<file path="src/rtl/note_pkg.sv">
// Shared sizes and FSM encoding for the note step sequencer.
// Imported by the sequencer top and its note table.
package note_pkg;

    localparam int NUM_STEPS = 32;
    localparam int NOTE_W    = 10;
    localparam int STEP_W    = 5;
    localparam int TICK_W    = 16;

    localparam logic [1:0] ST_IDLE = 2'd0;
    localparam logic [1:0] ST_PLAY = 2'd1;
    localparam logic [1:0] ST_DONE = 2'd2;

endpackage

</file>
<file path="src/rtl/note_step_sequencer_table.sv">
// Note slot register file: synchronous write, combinational read,
// asynchronous clear. A same-cycle read sees the pre-write value.
module note_table
    import note_pkg::*;
#(
    parameter int NUM_STEPS = note_pkg::NUM_STEPS,
    parameter int NOTE_W    = note_pkg::NOTE_W
) (
    input  logic              clk_i,
    input  logic              rst_n_i,
    input  logic              wr_en_i,
    input  logic [STEP_W-1:0] wr_addr_i,
    input  logic [NOTE_W-1:0] wr_data_i,
    input  logic [STEP_W-1:0] rd_addr_i,
    output logic [NOTE_W-1:0] rd_data_o
);

    logic [NOTE_W-1:0] mem_q [NUM_STEPS];

    always_ff @(posedge clk_i or negedge rst_n_i) begin
        if (!rst_n_i) begin
            for (int i = 0; i < NUM_STEPS; i++) begin
                mem_q[i] <= '0;
            end
        end else if (wr_en_i && (32'(wr_addr_i) < NUM_STEPS)) begin
            mem_q[wr_addr_i] <= wr_data_i;
        end
    end

    always_comb begin
        rd_data_o = '0;
        if (32'(rd_addr_i) < NUM_STEPS) begin
            rd_data_o = mem_q[rd_addr_i];
        end
    end

endmodule

</file>
<file path="src/rtl/note_step_sequencer.sv">
// Step sequencer: plays table slots 0..len, each held tick_div+1 clocks,
// optionally looping, with a one-cycle done pulse at the end of a pass.
module note_step_sequencer
    import note_pkg::*;
#(
    parameter int NUM_STEPS = note_pkg::NUM_STEPS,
    parameter int NOTE_W    = note_pkg::NOTE_W
) (
    input  logic              clk_in,
    input  logic              rst_n_in,
    input  logic              start_in,
    input  logic              stop_in,
    input  logic              loop_in,
    input  logic [STEP_W-1:0] len_in,
    input  logic [TICK_W-1:0] tick_div_in,
    input  logic              wr_en_in,
    input  logic [STEP_W-1:0] wr_addr_in,
    input  logic [NOTE_W-1:0] wr_data_in,
    output logic [NOTE_W-1:0] note_out,
    output logic              note_valid_out,
    output logic [STEP_W-1:0] step_out,
    output logic              busy_out,
    output logic              done_out
);

    logic [1:0]        state_q, state_d;
    logic [STEP_W-1:0] len_q, len_d;
    logic [TICK_W-1:0] div_q, div_d;
    logic [TICK_W-1:0] tick_q, tick_d;
    logic [STEP_W-1:0] step_q, step_d;
    logic [NOTE_W-1:0] note_q, note_d;
    logic              valid_q, valid_d;
    logic              busy_q, busy_d;
    logic              done_q, done_d;

    logic              last_step;
    logic [STEP_W-1:0] rd_addr;
    logic [NOTE_W-1:0] rd_data;

    assign last_step = (step_q == len_q);

    // Fetch address is the slot loaded on the next step boundary.
    assign rd_addr = (state_q == ST_PLAY && !last_step)
                   ? step_q + STEP_W'(1) : '0;

    note_table #(
        .NUM_STEPS (NUM_STEPS),
        .NOTE_W    (NOTE_W)
    ) u_table (
        .clk_i     (clk_in),
        .rst_n_i   (rst_n_in),
        .wr_en_i   (wr_en_in),
        .wr_addr_i (wr_addr_in),
        .wr_data_i (wr_data_in),
        .rd_addr_i (rd_addr),
        .rd_data_o (rd_data)
    );

    always_comb begin
        state_d = state_q;
        len_d   = len_q;
        div_d   = div_q;
        tick_d  = tick_q;
        step_d  = step_q;
        note_d  = note_q;
        valid_d = valid_q;
        busy_d  = busy_q;
        done_d  = 1'b0;
        unique case (state_q)
            ST_IDLE: begin
                if (start_in && !stop_in) begin
                    state_d = ST_PLAY;
                    len_d   = len_in;
                    div_d   = tick_div_in;
                    tick_d  = '0;
                    step_d  = '0;
                    note_d  = rd_data;
                    valid_d = 1'b1;
                    busy_d  = 1'b1;
                end
            end
            ST_PLAY: begin
                if (stop_in) begin
                    state_d = ST_IDLE;
                    tick_d  = '0;
                    step_d  = '0;
                    valid_d = 1'b0;
                    busy_d  = 1'b0;
                end else if (tick_q != div_q) begin
                    tick_d = tick_q + TICK_W'(1);
                end else begin
                    tick_d = '0;
                    if (!last_step || loop_in) begin
                        step_d = last_step ? '0 : step_q + STEP_W'(1);
                        note_d = rd_data;
                    end else begin
                        state_d = ST_DONE;
                        valid_d = 1'b0;
                        busy_d  = 1'b0;
                        done_d  = 1'b1;
                    end
                end
            end
            ST_DONE: begin
                state_d = ST_IDLE;
            end
            default: begin
                state_d = ST_IDLE;
                valid_d = 1'b0;
                busy_d  = 1'b0;
            end
        endcase
    end

    always_ff @(posedge clk_in or negedge rst_n_in) begin
        if (!rst_n_in) begin
            state_q <= ST_IDLE;
            len_q   <= '0;
            div_q   <= '0;
            tick_q  <= '0;
            step_q  <= '0;
            note_q  <= '0;
            valid_q <= 1'b0;
            busy_q  <= 1'b0;
            done_q  <= 1'b0;
        end else begin
            state_q <= state_d;
            len_q   <= len_d;
            div_q   <= div_d;
            tick_q  <= tick_d;
            step_q  <= step_d;
            note_q  <= note_d;
            valid_q <= valid_d;
            busy_q  <= busy_d;
            done_q  <= done_d;
        end
    end

    assign note_out       = note_q;
    assign note_valid_out = valid_q;
    assign step_out       = step_q;
    assign busy_out       = busy_q;
    assign done_out       = done_q;

endmodule

</file>
<file path="config.mk">
export PLATFORM = ihp-sg13g2
export DESIGN_NAME = note_step_sequencer
export DESIGN_NICKNAME = d
export VERILOG_FILES = /design/src/rtl/note_pkg.sv /design/src/rtl/note_step_sequencer_table.sv /design/src/rtl/note_step_sequencer.sv
export SDC_FILE = /design/constraint.sdc
export NUM_CORES = 1
export LEC_CHECK = 0
export ABC_AREA = 1
export BUFFER_PORTS_ARGS = -buffer_cell sg13g2_buf_2
export CORE_UTILIZATION = 56
export DETAILED_ROUTE_END_ITERATION = 16
export PLACE_DENSITY = 0.81
export SLEW_MARGIN = 20
export SYNTH_ARGS = -nofsm -noshare
export SYNTH_HDL_FRONTEND = slang
export SYNTH_HIERARCHICAL = 1
export SYNTH_SLANG_ARGS = --single-unit
</file>
<file path="constraint.sdc">
create_clock -name clk_in -period 4.8 [get_ports clk_in]
set_input_delay 0.48 -clock clk_in [delete_from_list [all_inputs] [get_ports clk_in]]
set_output_delay 0.48 -clock clk_in [all_outputs]
set_load 0.02 [all_outputs]
</file>
After elaboration in Yosys (flattened, before gate mapping)
Cells that the tools add are included.
{ "totals": {"out_inout_bits": 18, "ff_bits": 376, "wordCells": 109, "input_bits": 42} }
{ "op_classes": {"n_addsub": 2, "bitwise": 3, "order_cmp": 3, "muxes": 36, "n_eq_ne": 11, "n_reduce_logical": 14} }
{ "ops": {"columns": ["op", "count"], "rows": [
  ["$bwmux 320", 1],
  ["$mux 10", 7],
  ["$bmux 10 s5", 1],
  ["$demux 10 s5", 1],
  ["$mux 16", 3],
  ["$pmux 16 s2", 1],
  ["$mux 5", 6],
  ["$pmux 10 s2", 1],
  ["$add 16x1->16 const B", 1],
  ["$ne 16x16->1", 1],
  ["$ge 6x6->1 const B", 2],
  ["$not 5->6", 2],
  ["$pmux 5 s2", 1],
  ["$mux 1", 8],
  ["$mux 2", 4],
  ["$reduce_and 4->1", 2],
  ["$lt 6x1->1 const B", 1],
  ["$ne 2x2->1 const B", 3],
  ["$ne 3x3->1 const B", 2],
  ["$add 5x1->5 const B", 1],
  ["$eq 5x5->1", 1],
  ["$reduce_and 5->1", 1],
  ["$pmux 2 s2", 1],
  ["$reduce_and 2->1", 2],
  ["other kinds (12)", 15]
]} }

Depth between registers and ports, before layout
Gate-level depths: netlist (run 1).
{ "logic_depth": {"depth_word": 12, "ltp_mapped": 20, "ltp_nobuf": 17} }

Hierarchy
The synthesis (run 1) kept the hierarchy.
{ "modules_own_cells": {"columns": ["mod", "instances", "area_each_um2", "cells_each", "seq_area_each_um2"], "rows": [
  ["note_table", 1, 29460.4, 1915, 15676.4],
  ["note_step_sequencer", 1, 4780.8, 258, 2743.4]
]} }

Worst setup path after synthesis (run 1)
No wires, ideal clock.
{ "synth_path": {"kind": "register to register", "startpoint": "register step_q[0] (netlist: step_out[0])", "endpoint": "register note_q[7] (netlist: note_out[7])", "stages_incl_launch_ff": 20, "path_buffers": 3, "period_less_slack_ns": 1.768, "setup_slack_ns": 3.032, "t_required_ns": 4.678, "arrival_time_ns": 1.646, "setup_time_ns": 0.122, "path_cell_list": "dfrbpq_1 xor2_1 nor2_1 nand3_1 inv_1 nor3_1 inv_1 nor3_1 buf_8 inv_4 buf_8 buf_8 nand2_1 nand3_1 a21oi_1 nand2b_1 nand2_1 nand2_1 nand2_1 mux2_1"} }
{ "synth_via": {"elab_chain_len": 12, "word_cells_on_any_way": 17, "classes_between": "1 x add/sub; 2 x eq/ne; 9 x mux; 1 x bitwise; 4 x reduce/logical"} }
{ "synth_rtl": {"columns": ["item", "line_no", "rtl"], "rows": [
  ["from (decl)", "note_step_sequencer.sv:30", "logic [STEP_W-1:0] step_q, step_d;"],
  ["from (signal assigned)", "note_step_sequencer.sv:131", "step_q <= step_d;"],
  ["parallel branches: the longest is 3 deep, another holds $add 5x1->5", null, null],
  ["$mux 5 (*)", "note_step_sequencer.sv:44", "? step_q + STEP_W'(1) : '0;"],
  ["via rd_addr[2]", "note_step_sequencer.sv:37", "logic [STEP_W-1:0] rd_addr;"],
  ["$not 5->6 (not written as such) (*)", "note_step_sequencer_table.sv:33", "rd_data_o = mem_q[rd_addr_i];"],
  ["$bmux 10 s5 (*)", "note_step_sequencer_table.sv:33", null],
  ["$mux 10 (not written as such) (*) (2 in a row)", "note_step_sequencer_table.sv:33", null],
  ["$mux 10", "note_step_sequencer.sv:93", "if (!last_step || loop_in) begin"],
  ["$mux 10", "note_step_sequencer.sv:89", "end else if (tick_q != div_q) begin"],
  ["$mux 10", "note_step_sequencer.sv:83", "if (stop_in) begin"],
  ["$pmux 10 s2 (*)", "note_step_sequencer.sv:69", "unique case (state_q)"],
  ["via note_d[7]", "note_step_sequencer.sv:31", "logic [NOTE_W-1:0] note_q, note_d;"],
  ["to (signal assigned)", "note_step_sequencer.sv:132", "note_q <= note_d;"],
  ["to (decl)", "note_step_sequencer.sv:31", null]
]} }
Mark *: on every way through the listed nets, which the timed path passes. The select of a mux whose other input is x is not followed.
A chain may end at the register's enable or synchronous reset.

Worst setup path after layout (run 1)
{ "layout_path": {"startpoint": "register step_q[0] (netlist: step_out[0])", "endpoint": "register note_q[4] (netlist: note_out[4])"} }
Same word-level chain as after synthesis.

==> implementation parameters, run 1 <==
Parameter                              Value

Synthesis
  Cell taking the most area after synthesis    dfrbpq_1
  Synthesized netlist net count    about 2200
  Synth cell types    28
  Fraction of the yosys area taken by sequential cells    about 54%
  Syn avg cell area    ~16 um^2
  Most used standard cells in the synthesized netlist    670 x nand2_1, 376 x dfrbpq_1, 331 x o21ai_1
  Cell area after technology mapping    0.0342 mm^2
  Number of register bits inferred by synthesis    around 380
  Most common flop cell mapped by yosys    dfrbpq_1
  Share of the synthesized area in the top cell type    a little over half
  Most frequently used cell type in the post-synthesis netlist    nand2_1
  Synth area leaders    dfrbpq_1 54%, nand2_1 14%, o21ai_1 8.8%, nand3_1 5.4%, buf_4 3.5%
  Number of warnings issued by yosys    4
  Synthesized netlist cell count    roughly 2200

Die
  Placeable core area    between 0.06 and 0.07 mm^2
  Inserted tap cell count    0
  Total Die Area    around 0.08 mm^2
  Starting Density    between 50% and 60%
  Die H    approximately 280 um
  I/O pins    60
  Chip Width    282 um
  Cell row count    65

Routing
  Metal4 wirelength from detailed routing    between 4000 and 5000 um
  Post-detailed-route DRC marker count    0
  Sum of routed wire segments on Metal2    34500 um
  Avg Vias per Cell    around 6.7
  Post-route ant nets    0
  Iteration-0 DRC count of the detailed router    1107
  Detailed Routing Iterations Pass 1    5
  WL per Instance    around 29 um
  Metal3 layer wire length in the routed design    just under 30000 um
  Final WL    68500 um
  Total number of vias    ~16000

Cells and area
  Final Net Count    2435
  Share of layout cells above drive strength 1    about 7.4%
  Layout fillers    3032
  Syn-to-layout area delta    8.31%
  Antenna diode instance count    0
  Non-filler cells in the finished layout    around 2400
  Final Instance Area    approximately 0.037 mm^2

Global route
  Number of antenna violations at the first check in global routing    0
  Metal3 demand-to-capacity share in global routing    17.1%
  Overall global routing resource usage    11.0%
  Global-route track usage on Metal4    less than 1%
  GRT busiest layer    Metal2
  Fraction of Metal2 tracks used by global routing    between 20% and 30%
  Vias in the first global route    between 15000 and 20000
  First-pass GRT wire length    around 110000 um
  Global route overflow    0
  Largest net degree at the start of global routing    9

STA
  Top achievable clock speed    between 300 and 400 MHz
  Unrepaired setup endpoints after global routing    no
  Relative slew slack    70.0%
  Worst hold-check slack    0.284 ns
  Post-route setup TNS    0 ns
  Final number of setup-violating endpoints    0
  Setup ws final    1.92 ns
  Max-fanout violation count    0
  Fraction of the cycle the final worst path needs    59.9%
  Transition time at the pin with the least slew margin    roughly 0.75 ns
  Max-slew violation total from the final report    0
  Clock skew after layout    0.0143 ns
  Final number of hold-violating endpoints    0
  Post-layout minimum cycle time    roughly 2.9 ns

Setup path
  Class of the most critical setup path    flip-flop to flip-flop
  Kind of start point of the critical path    flip-flop
  Highest cell delay on the worst timing path    ~0.44 ns
  Worst setup path startpoint    step_out[0]
  Setup crit end kind    flip-flop
  Reg2Reg Launch Point    step_out[0]
  Req. time, crit path    between 5 and 6 ns
  Peak fanout along the critical path    7
  Slowest cell on the critical path    nor3_1
  Sequence of cells on the critical path    xor2_1 > nor2_1 > nand3_1 > inv_1 > nor3_1 > inv_1 > nor3_1 > buf_1 > buf_1 > buf_1 > buf_1 > buf_1 > nand2_1 > nand2_1 > nand2_1 > nand3_1 > nand3_1 > nand2_1 > nand2_1 > nand2_1 > mux2_1
  Arrival time at the worst endpoint    just over 3 ns
  Dominant cell type by count on the critical path    nand2_1

Status
  Status    complete, no violations

Place
  DPL Wire Length    51200 um
  Total placed instance area    0.0347 mm^2
  Number of placed instances with taps included    2335
  Worst setup timing slack at the placement stage    approximately 2.0 ns
  Number of input and output port buffers inserted    59
  RePlAce Congestion    around 0.49

Clock network
  Later-pin clock latency in the skew report    0.33 ns
  CTS tree    done
  Clock Sinks    376
  Hold-fix buffer count after cts    0
  CTS H-tree lvls    3
  Clock tree root driver cell    buf_8
  Clock-pin slew on the worst setup and hold paths    0.03 ns
  Post CTS Setup Buffer Count    0
  CTS buffer count    56
  Number of instances resized during post-cts repair    0
  Buffer depth of the longest clock path    3

Min path
  Type of the most critical hold path    flip-flop to flip-flop
  Startpoint of the most critical hold path    u_table/mem_q[174]

Pwr
  Internal    ~7300 uW
  Power density cells    between 200 and 300 mW/mm^2
  Maximum vdd drop    slightly below 7000 uV
  Share of total power consumed by net switching    a little over a fifth
  Switch Pwr    around 2000 uW
  Clock network fraction of design power    between 20% and 30%
  Leak    between 1.5 and 2 uW
  Portion of total power attributed to combinational logic    16.4%
  Part of the power in registers    around 57%

Flow run
  Max-capacitance violation count    0
## routing by layer
metal   share of wire, %  vias to the layer above
Metal1                 -                     7824
Metal2                50                     7656
Metal3                43                      626
Metal4               5.9                       13
Metal5              0.14                        -
## kinds of logic (layout without fill, tap and decap cells)
family	after synthesis	count (layout)	synth area share, %
multiplexers	27	27	1.43
flip-flops	376	376	53.8
XOR/XNOR	18	18	0.763
AND/OR/NAND/NOR	1134	1134	27.0
AO/OA/AOI/OAI	361	361	9.59
buffers and inverters	257	476	7.47
## registers in the layout (all words and copies together), names as in the netlist
signal         count
u_table/mem_q    320
div_q             16
tick_q            16
note_out          10
len_q              5
step_out           5
state_q            2
busy_out           1
done_out           1
## stage by stage
stage,utilization (%),power [uW]
2_1_floorplan,-,6360
3_3_place_gp,57.2,6780
3_5_place_dp,57.2,6840
4_1_cts,61.2,9290
5_1_grt,61.2,9630
6_report,61.2,9310
## worst max-delay path: cells and delay by family, from the launching register on
kind,cells,cell delay [ns]
XOR/XNOR,1,0.14
multiplexers,1,0.09
AND/OR/NAND/NOR,12,1.19
buffers and inverters,7,1.11
flip-flops,1,0.24
## worst paths after layout
kind,end,slack [ns],cells after the start
hold reg to reg,u_table/mem_q[174],0.28,2
hold / removal,u_table/mem_q[174],0.28,2
min in group asynchronous,u_table/mem_q[260],0.40,1
setup / recovery,note_out[4],1.92,21
setup reg to reg,note_out[4],1.92,21
max in group asynchronous,u_table/mem_q[176],2.93,8
## cell usage in the layout, fill, tap and decap left out, types with 34 or more instances in the layout
cell        n
nand2_2    34
buf_2      62
nand2_1   670
buf_1     267
buf_16     48
inv_1      82
dfrbpq_1  376
nand2b_1   83
o21ai_1   331
nand3_1   203
nor2_1     64
## layout make-up
class / instances / area (um^2) / share of cell area (%)
Multi-Input combinational cell: 1540 / 13300 / 35.8
Inverter: 90 / 515 / 1.39
Clock buffer: 57 / 2390 / 6.44
Timing Repair Buffer: 329 / 2500 / 6.74
Sequential cell: 376 / 18400 / 49.7
## power by group through the flow
stage / Clock [uW] / Combinational, uW / Sequential, uW
6_report: 2460 / 1530 / 5320
3_5_place_dp: 0 / 1490 / 5350
5_1_grt: 2560 / 1700 / 5360
3_3_place_gp: 0 / 1440 / 5330
4_1_cts: 2460 / 1510 / 5320
2_1_floorplan: 0 / 1070 / 5280
Note: power is estimated with default switching activity, not from simulation.
==> inputs of run 2 (changes only) <==
ABC_AREA = 0   (was 1)
CORE_UTILIZATION = 55   (was 56)
PLACE_DENSITY = 0.83   (was 0.81)
clock period = 2.6 ns   (was 4.8 ns; I/O delays follow)
==> run 2 against run 1 <==
  * Register-to-register slack got worse by 1.7 ns
  * Largest cell class unchanged
  * Final cell count shrank 37%
  * Highest routed layer is now Metal4
  * Total power is 85% higher
  * Largest power group unchanged
  * Critical path type unchanged
  * Critical path depth is 9 lower
==> implementation parameters, run 2 <==
Parameter                              Value

Status
  Status    complete, no violations

Pwr
  Clock network fraction of design power    26.4% (about the same)
  Part of the power in registers    57.8% (+0.7 points)
  Internal    13900 uW (+92%)
  Maximum vdd drop    5690 uV (-17%)
  Total power draw    17200 uW (+85%)
  Leak    1.75 uW (+2.5%)
  Switch Pwr    3250 uW (+59%)
  Power density cells    482 mW/mm^2 (+92%)
  Share of total power consumed by net switching    18.9% (-3.0 points)
  Portion of total power attributed to combinational logic    15.8% (-0.6 points)

Setup path
  Peak fanout along the critical path    8 (+1)
  Class of the most critical setup path    flip-flop to flip-flop
  Highest cell delay on the worst timing path    0.30 ns (-0.14 ns)
  Setup crit end kind    flip-flop
  Slowest cell on the critical path    or4_1
  Path depth of the worst reg2reg path    12 (-43%)
  Sequence of cells on the critical path    xor2_1 > nor3_2 > nand2_1 > nand2_1 > nor2_1 > buf_1 > or2_1 > buf_1 > nor2_1 > or4_1 > nand4_1 > mux2_1
  Internal reg-to-reg setup slack    0.18 ns (-1.74 ns)
  Capturing point of the worst reg2reg path    note_out[0]
  Arrival time at the worst endpoint    2.62 ns (-0.47 ns)
  Reg2Reg Launch Point    step_out[1]
  Req. time, crit path    2.80 ns (-2.21 ns)
  Kind of start point of the critical path    flip-flop

Die
  Chip Width    280 um (-0.63%)
  Cell row count    64 (-1.5%)
  Starting Density    56.0% (-0.51 points)
  Total Die Area    0.0787 mm^2 (-1.3%)
  Inserted tap cell count    0 (unchanged)
  I/O pins    60 (unchanged)
  Placeable core area    0.0592 mm^2 (-2.3%)
  Die H    280 um (-0.63%)

Global route
  Number of antenna violations at the first check in global routing    0 (unchanged)
  Fraction of Metal2 tracks used by global routing    24.1% (-3.7 points)
  First-pass GRT wire length    91300 um (-14%)
  Overall global routing resource usage    10.1% (-0.91 points)
  Global-route track usage on Metal4    0.153% (-0.13 points)
  Vias in the first global route    11861 (-25%)
  GRT busiest layer    Metal2
  Largest net degree at the start of global routing    9 (unchanged)
  Global route overflow    0 (unchanged)
  Metal3 demand-to-capacity share in global routing    16.8% (-0.26 points)

Cells and area
  Syn-to-layout area delta    7.58%
  Registers with the most flip-flops    u_table/mem_q: 320 flops, div_q: 16 flops, tick_q: 16 flops
  Layout fillers    2710 (-11%)
  Share of layout cells above drive strength 1    11.4% (+3.9 points)
  Largest register FFs    320 (unchanged)
  Final Net Count    1545 (-37%)
  Leading cell type in the layout, fill and taps excluded    mux2_1
  Highest-count cells in the layout ignoring fill and taps    429 x mux2_1, 376 x dfrbpq_1, 175 x buf_1
  Antenna diode instance count    0 (unchanged)
  Biggest register    u_table/mem_q

Clock network
  Later-pin clock latency in the skew report    0.32 ns (about the same)
  CTS tree    done
  Post CTS Setup Buffer Count    0 (unchanged)
  Clock Sinks    376 (unchanged)
  Clock-pin slew on the worst setup and hold paths    0.03 ns (about the same)
  Clock tree root driver cell    buf_8
  Hold-fix buffer count after cts    0 (unchanged)
  CTS buffer count    56 (unchanged)
  Number of instances resized during post-cts repair    0 (unchanged)
  Buffer depth of the longest clock path    3 (unchanged)
  CTS H-tree lvls    3 (unchanged)

Synthesis
  Most frequently used cell type in the post-synthesis netlist    mux2_1
  Cell area after technology mapping    0.0331 mm^2 (-3.2%)
  Share of the synthesized area in the top cell type    55.6% (+1.8 points)
  Synth area leaders    dfrbpq_1 56%, mux2_1 23%, mux4_1 4.8%, buf_8 2.5%, nor2_1 2.2%
  Synth cell types    36 (+29%)
  Most used standard cells in the synthesized netlist    429 x mux2_1, 376 x dfrbpq_1, 102 x nor2_1
  Fraction of the yosys area taken by sequential cells    55.6% (+1.8 points)
  Number of warnings issued by yosys    4 (unchanged)
  Number of register bits inferred by synthesis    376 (unchanged)
  Synthesized netlist net count    1350 (-39%)
  Cell taking the most area after synthesis    dfrbpq_1
  Synthesized netlist cell count    1308 (-40%)
  Most common flop cell mapped by yosys    dfrbpq_1
  Syn avg cell area    25.3 um^2 (+61%)

Routing
  Avg Vias per Cell    7.33 (+8.7%)
  Total number of vias    11004 (-32%)
  Post-route ant nets    0 (unchanged)
  Post-detailed-route DRC marker count    0 (unchanged)
  WL per Instance    40.6 um (+42%)
  Iteration-0 DRC count of the detailed router    614 (-45%)
  Detailed Routing Iterations Pass 1    4 (-1)
  Final WL    61000 um (-11%)

STA
  Setup ws final    0.182 ns (-1.74 ns)
  Max-fanout violation count    0 (unchanged)
  Max-slew violation total from the final report    0 (unchanged)
  Transition time at the pin with the least slew margin    0.799 ns (+0.0470 ns)
  Top achievable clock speed    414 MHz (+19%)
  Unrepaired setup endpoints after global routing    no
  Clock skew after layout    0.00655 ns (-0.00772 ns)
  Post-layout minimum cycle time    2.42 ns (-0.458 ns)
  Relative slew slack    68.1% (-1.9 points)
  Fraction of the cycle the final worst path needs    93.0% (+33 points)
  Final number of setup-violating endpoints    0 (unchanged)
  Post-route setup TNS    0 ns (unchanged)
  Final number of hold-violating endpoints    0 (unchanged)

Place
  Number of input and output port buffers inserted    59 (unchanged)
  RePlAce Congestion    0.483 (-0.88%)
  Worst setup timing slack at the placement stage    0.234 ns (-1.75 ns)
  DPL Wire Length    45800 um (-11%)

Flow run
  Max-capacitance violation count    0 (unchanged)

Min path
  Sink of the worst hold path    div_q[1]
  Type of the most critical hold path    input port to flip-flop
  Startpoint of the most critical hold path    tick_div_in[1]
  Worst Hold Path Cells    2 (unchanged)
[run 2: cell types whose count changed in the layout (fill, tap and decap cells not counted), moves of 20 or more]
cell,previous run,this run
a21oi_1,26,6
buf_1,267,175
buf_2,62,84
inv_1,82,6
mux2_1,27,429
mux4_1,0,42
nand2_1,670,25
nand2_2,34,2
nand2b_1,83,6
nand3_1,203,13
nor2_1,64,102
o21ai_1,331,26
[run 2: metal layers]
layer	wire length [um]	part of all wire (%)
Metal4	1700	2.8
Metal5	0	0
Metal2	31200	51
Metal3	28100	46
[run 2: cell type report]
cell class	count	area, um^2	area share [%]
clock buffer	57	2390	6.70
timing repair buffer	261	2070	5.81
multi-input combinational	802	12700	35.7
inverter	6	32.7	0.0916
sequential	376	18400	51.7
[run 2: worst max-delay path: cells and delay by family, from the launching register on]
family                    cells  cell delay, ns
and+or+nand+nor               8            1.26
buffers and inverters         2            0.50
DFF                           1            0.26
xor gates and xnor gates      1            0.17
muxes                         1            0.10
[run 2: power groups by stage]
stage          clock, uW  combinational [uW]  sequential (uW)
2_1_floorplan          0                2210             9810
3_3_place_gp           0                2630             9970
6_report            4530                2710             9950
4_1_cts             4540                2710             9950
5_1_grt             4730                2910            10000
3_5_place_dp           0                2690            10000
[run 2: worst max-delay path by stage]
stage / startpoint / end / slack [ns] / cells after the start
floorplan: step_out[0] / note_out[0] / 0.73 / 12
global placement: step_out[2] / note_out[8] / 0.30 / 13
detailed placement: step_out[1] / note_out[8] / 0.23 / 13
CTS: step_out[1] / note_out[8] / 0.22 / 13
global route: step_out[1] / note_out[0] / 0.04 / 12
finish: step_out[1] / note_out[0] / 0.18 / 12
[run 2: per-stage QoR]
step | std cells | util (%) | hold slack [ns] | area (um^2)
6_report | 1502 | 60.2 | 0.128 | 35700
5_1_grt | 1502 | 60.2 | 0.0858 | 35700
4_1_cts | 1502 | 60.2 | 0.0973 | 35700
3_5_place_dp | 1445 | 56.2 | 0.309 | 33300
3_3_place_gp | 1445 | 56.2 | 0.302 | 33300
2_1_floorplan | 1308 | - | 0.292 | 33100
[run 2: logic make-up (layout without fill, tap and decap cells)]
family	count (synthesis)	after routing	synth area share, %
simple gates	236	236	6.59
buf+inv	130	324	5.97
compound gates	51	51	1.51
flops	376	376	55.6
mux	478	478	28.7
xor+xnor	37	37	1.62
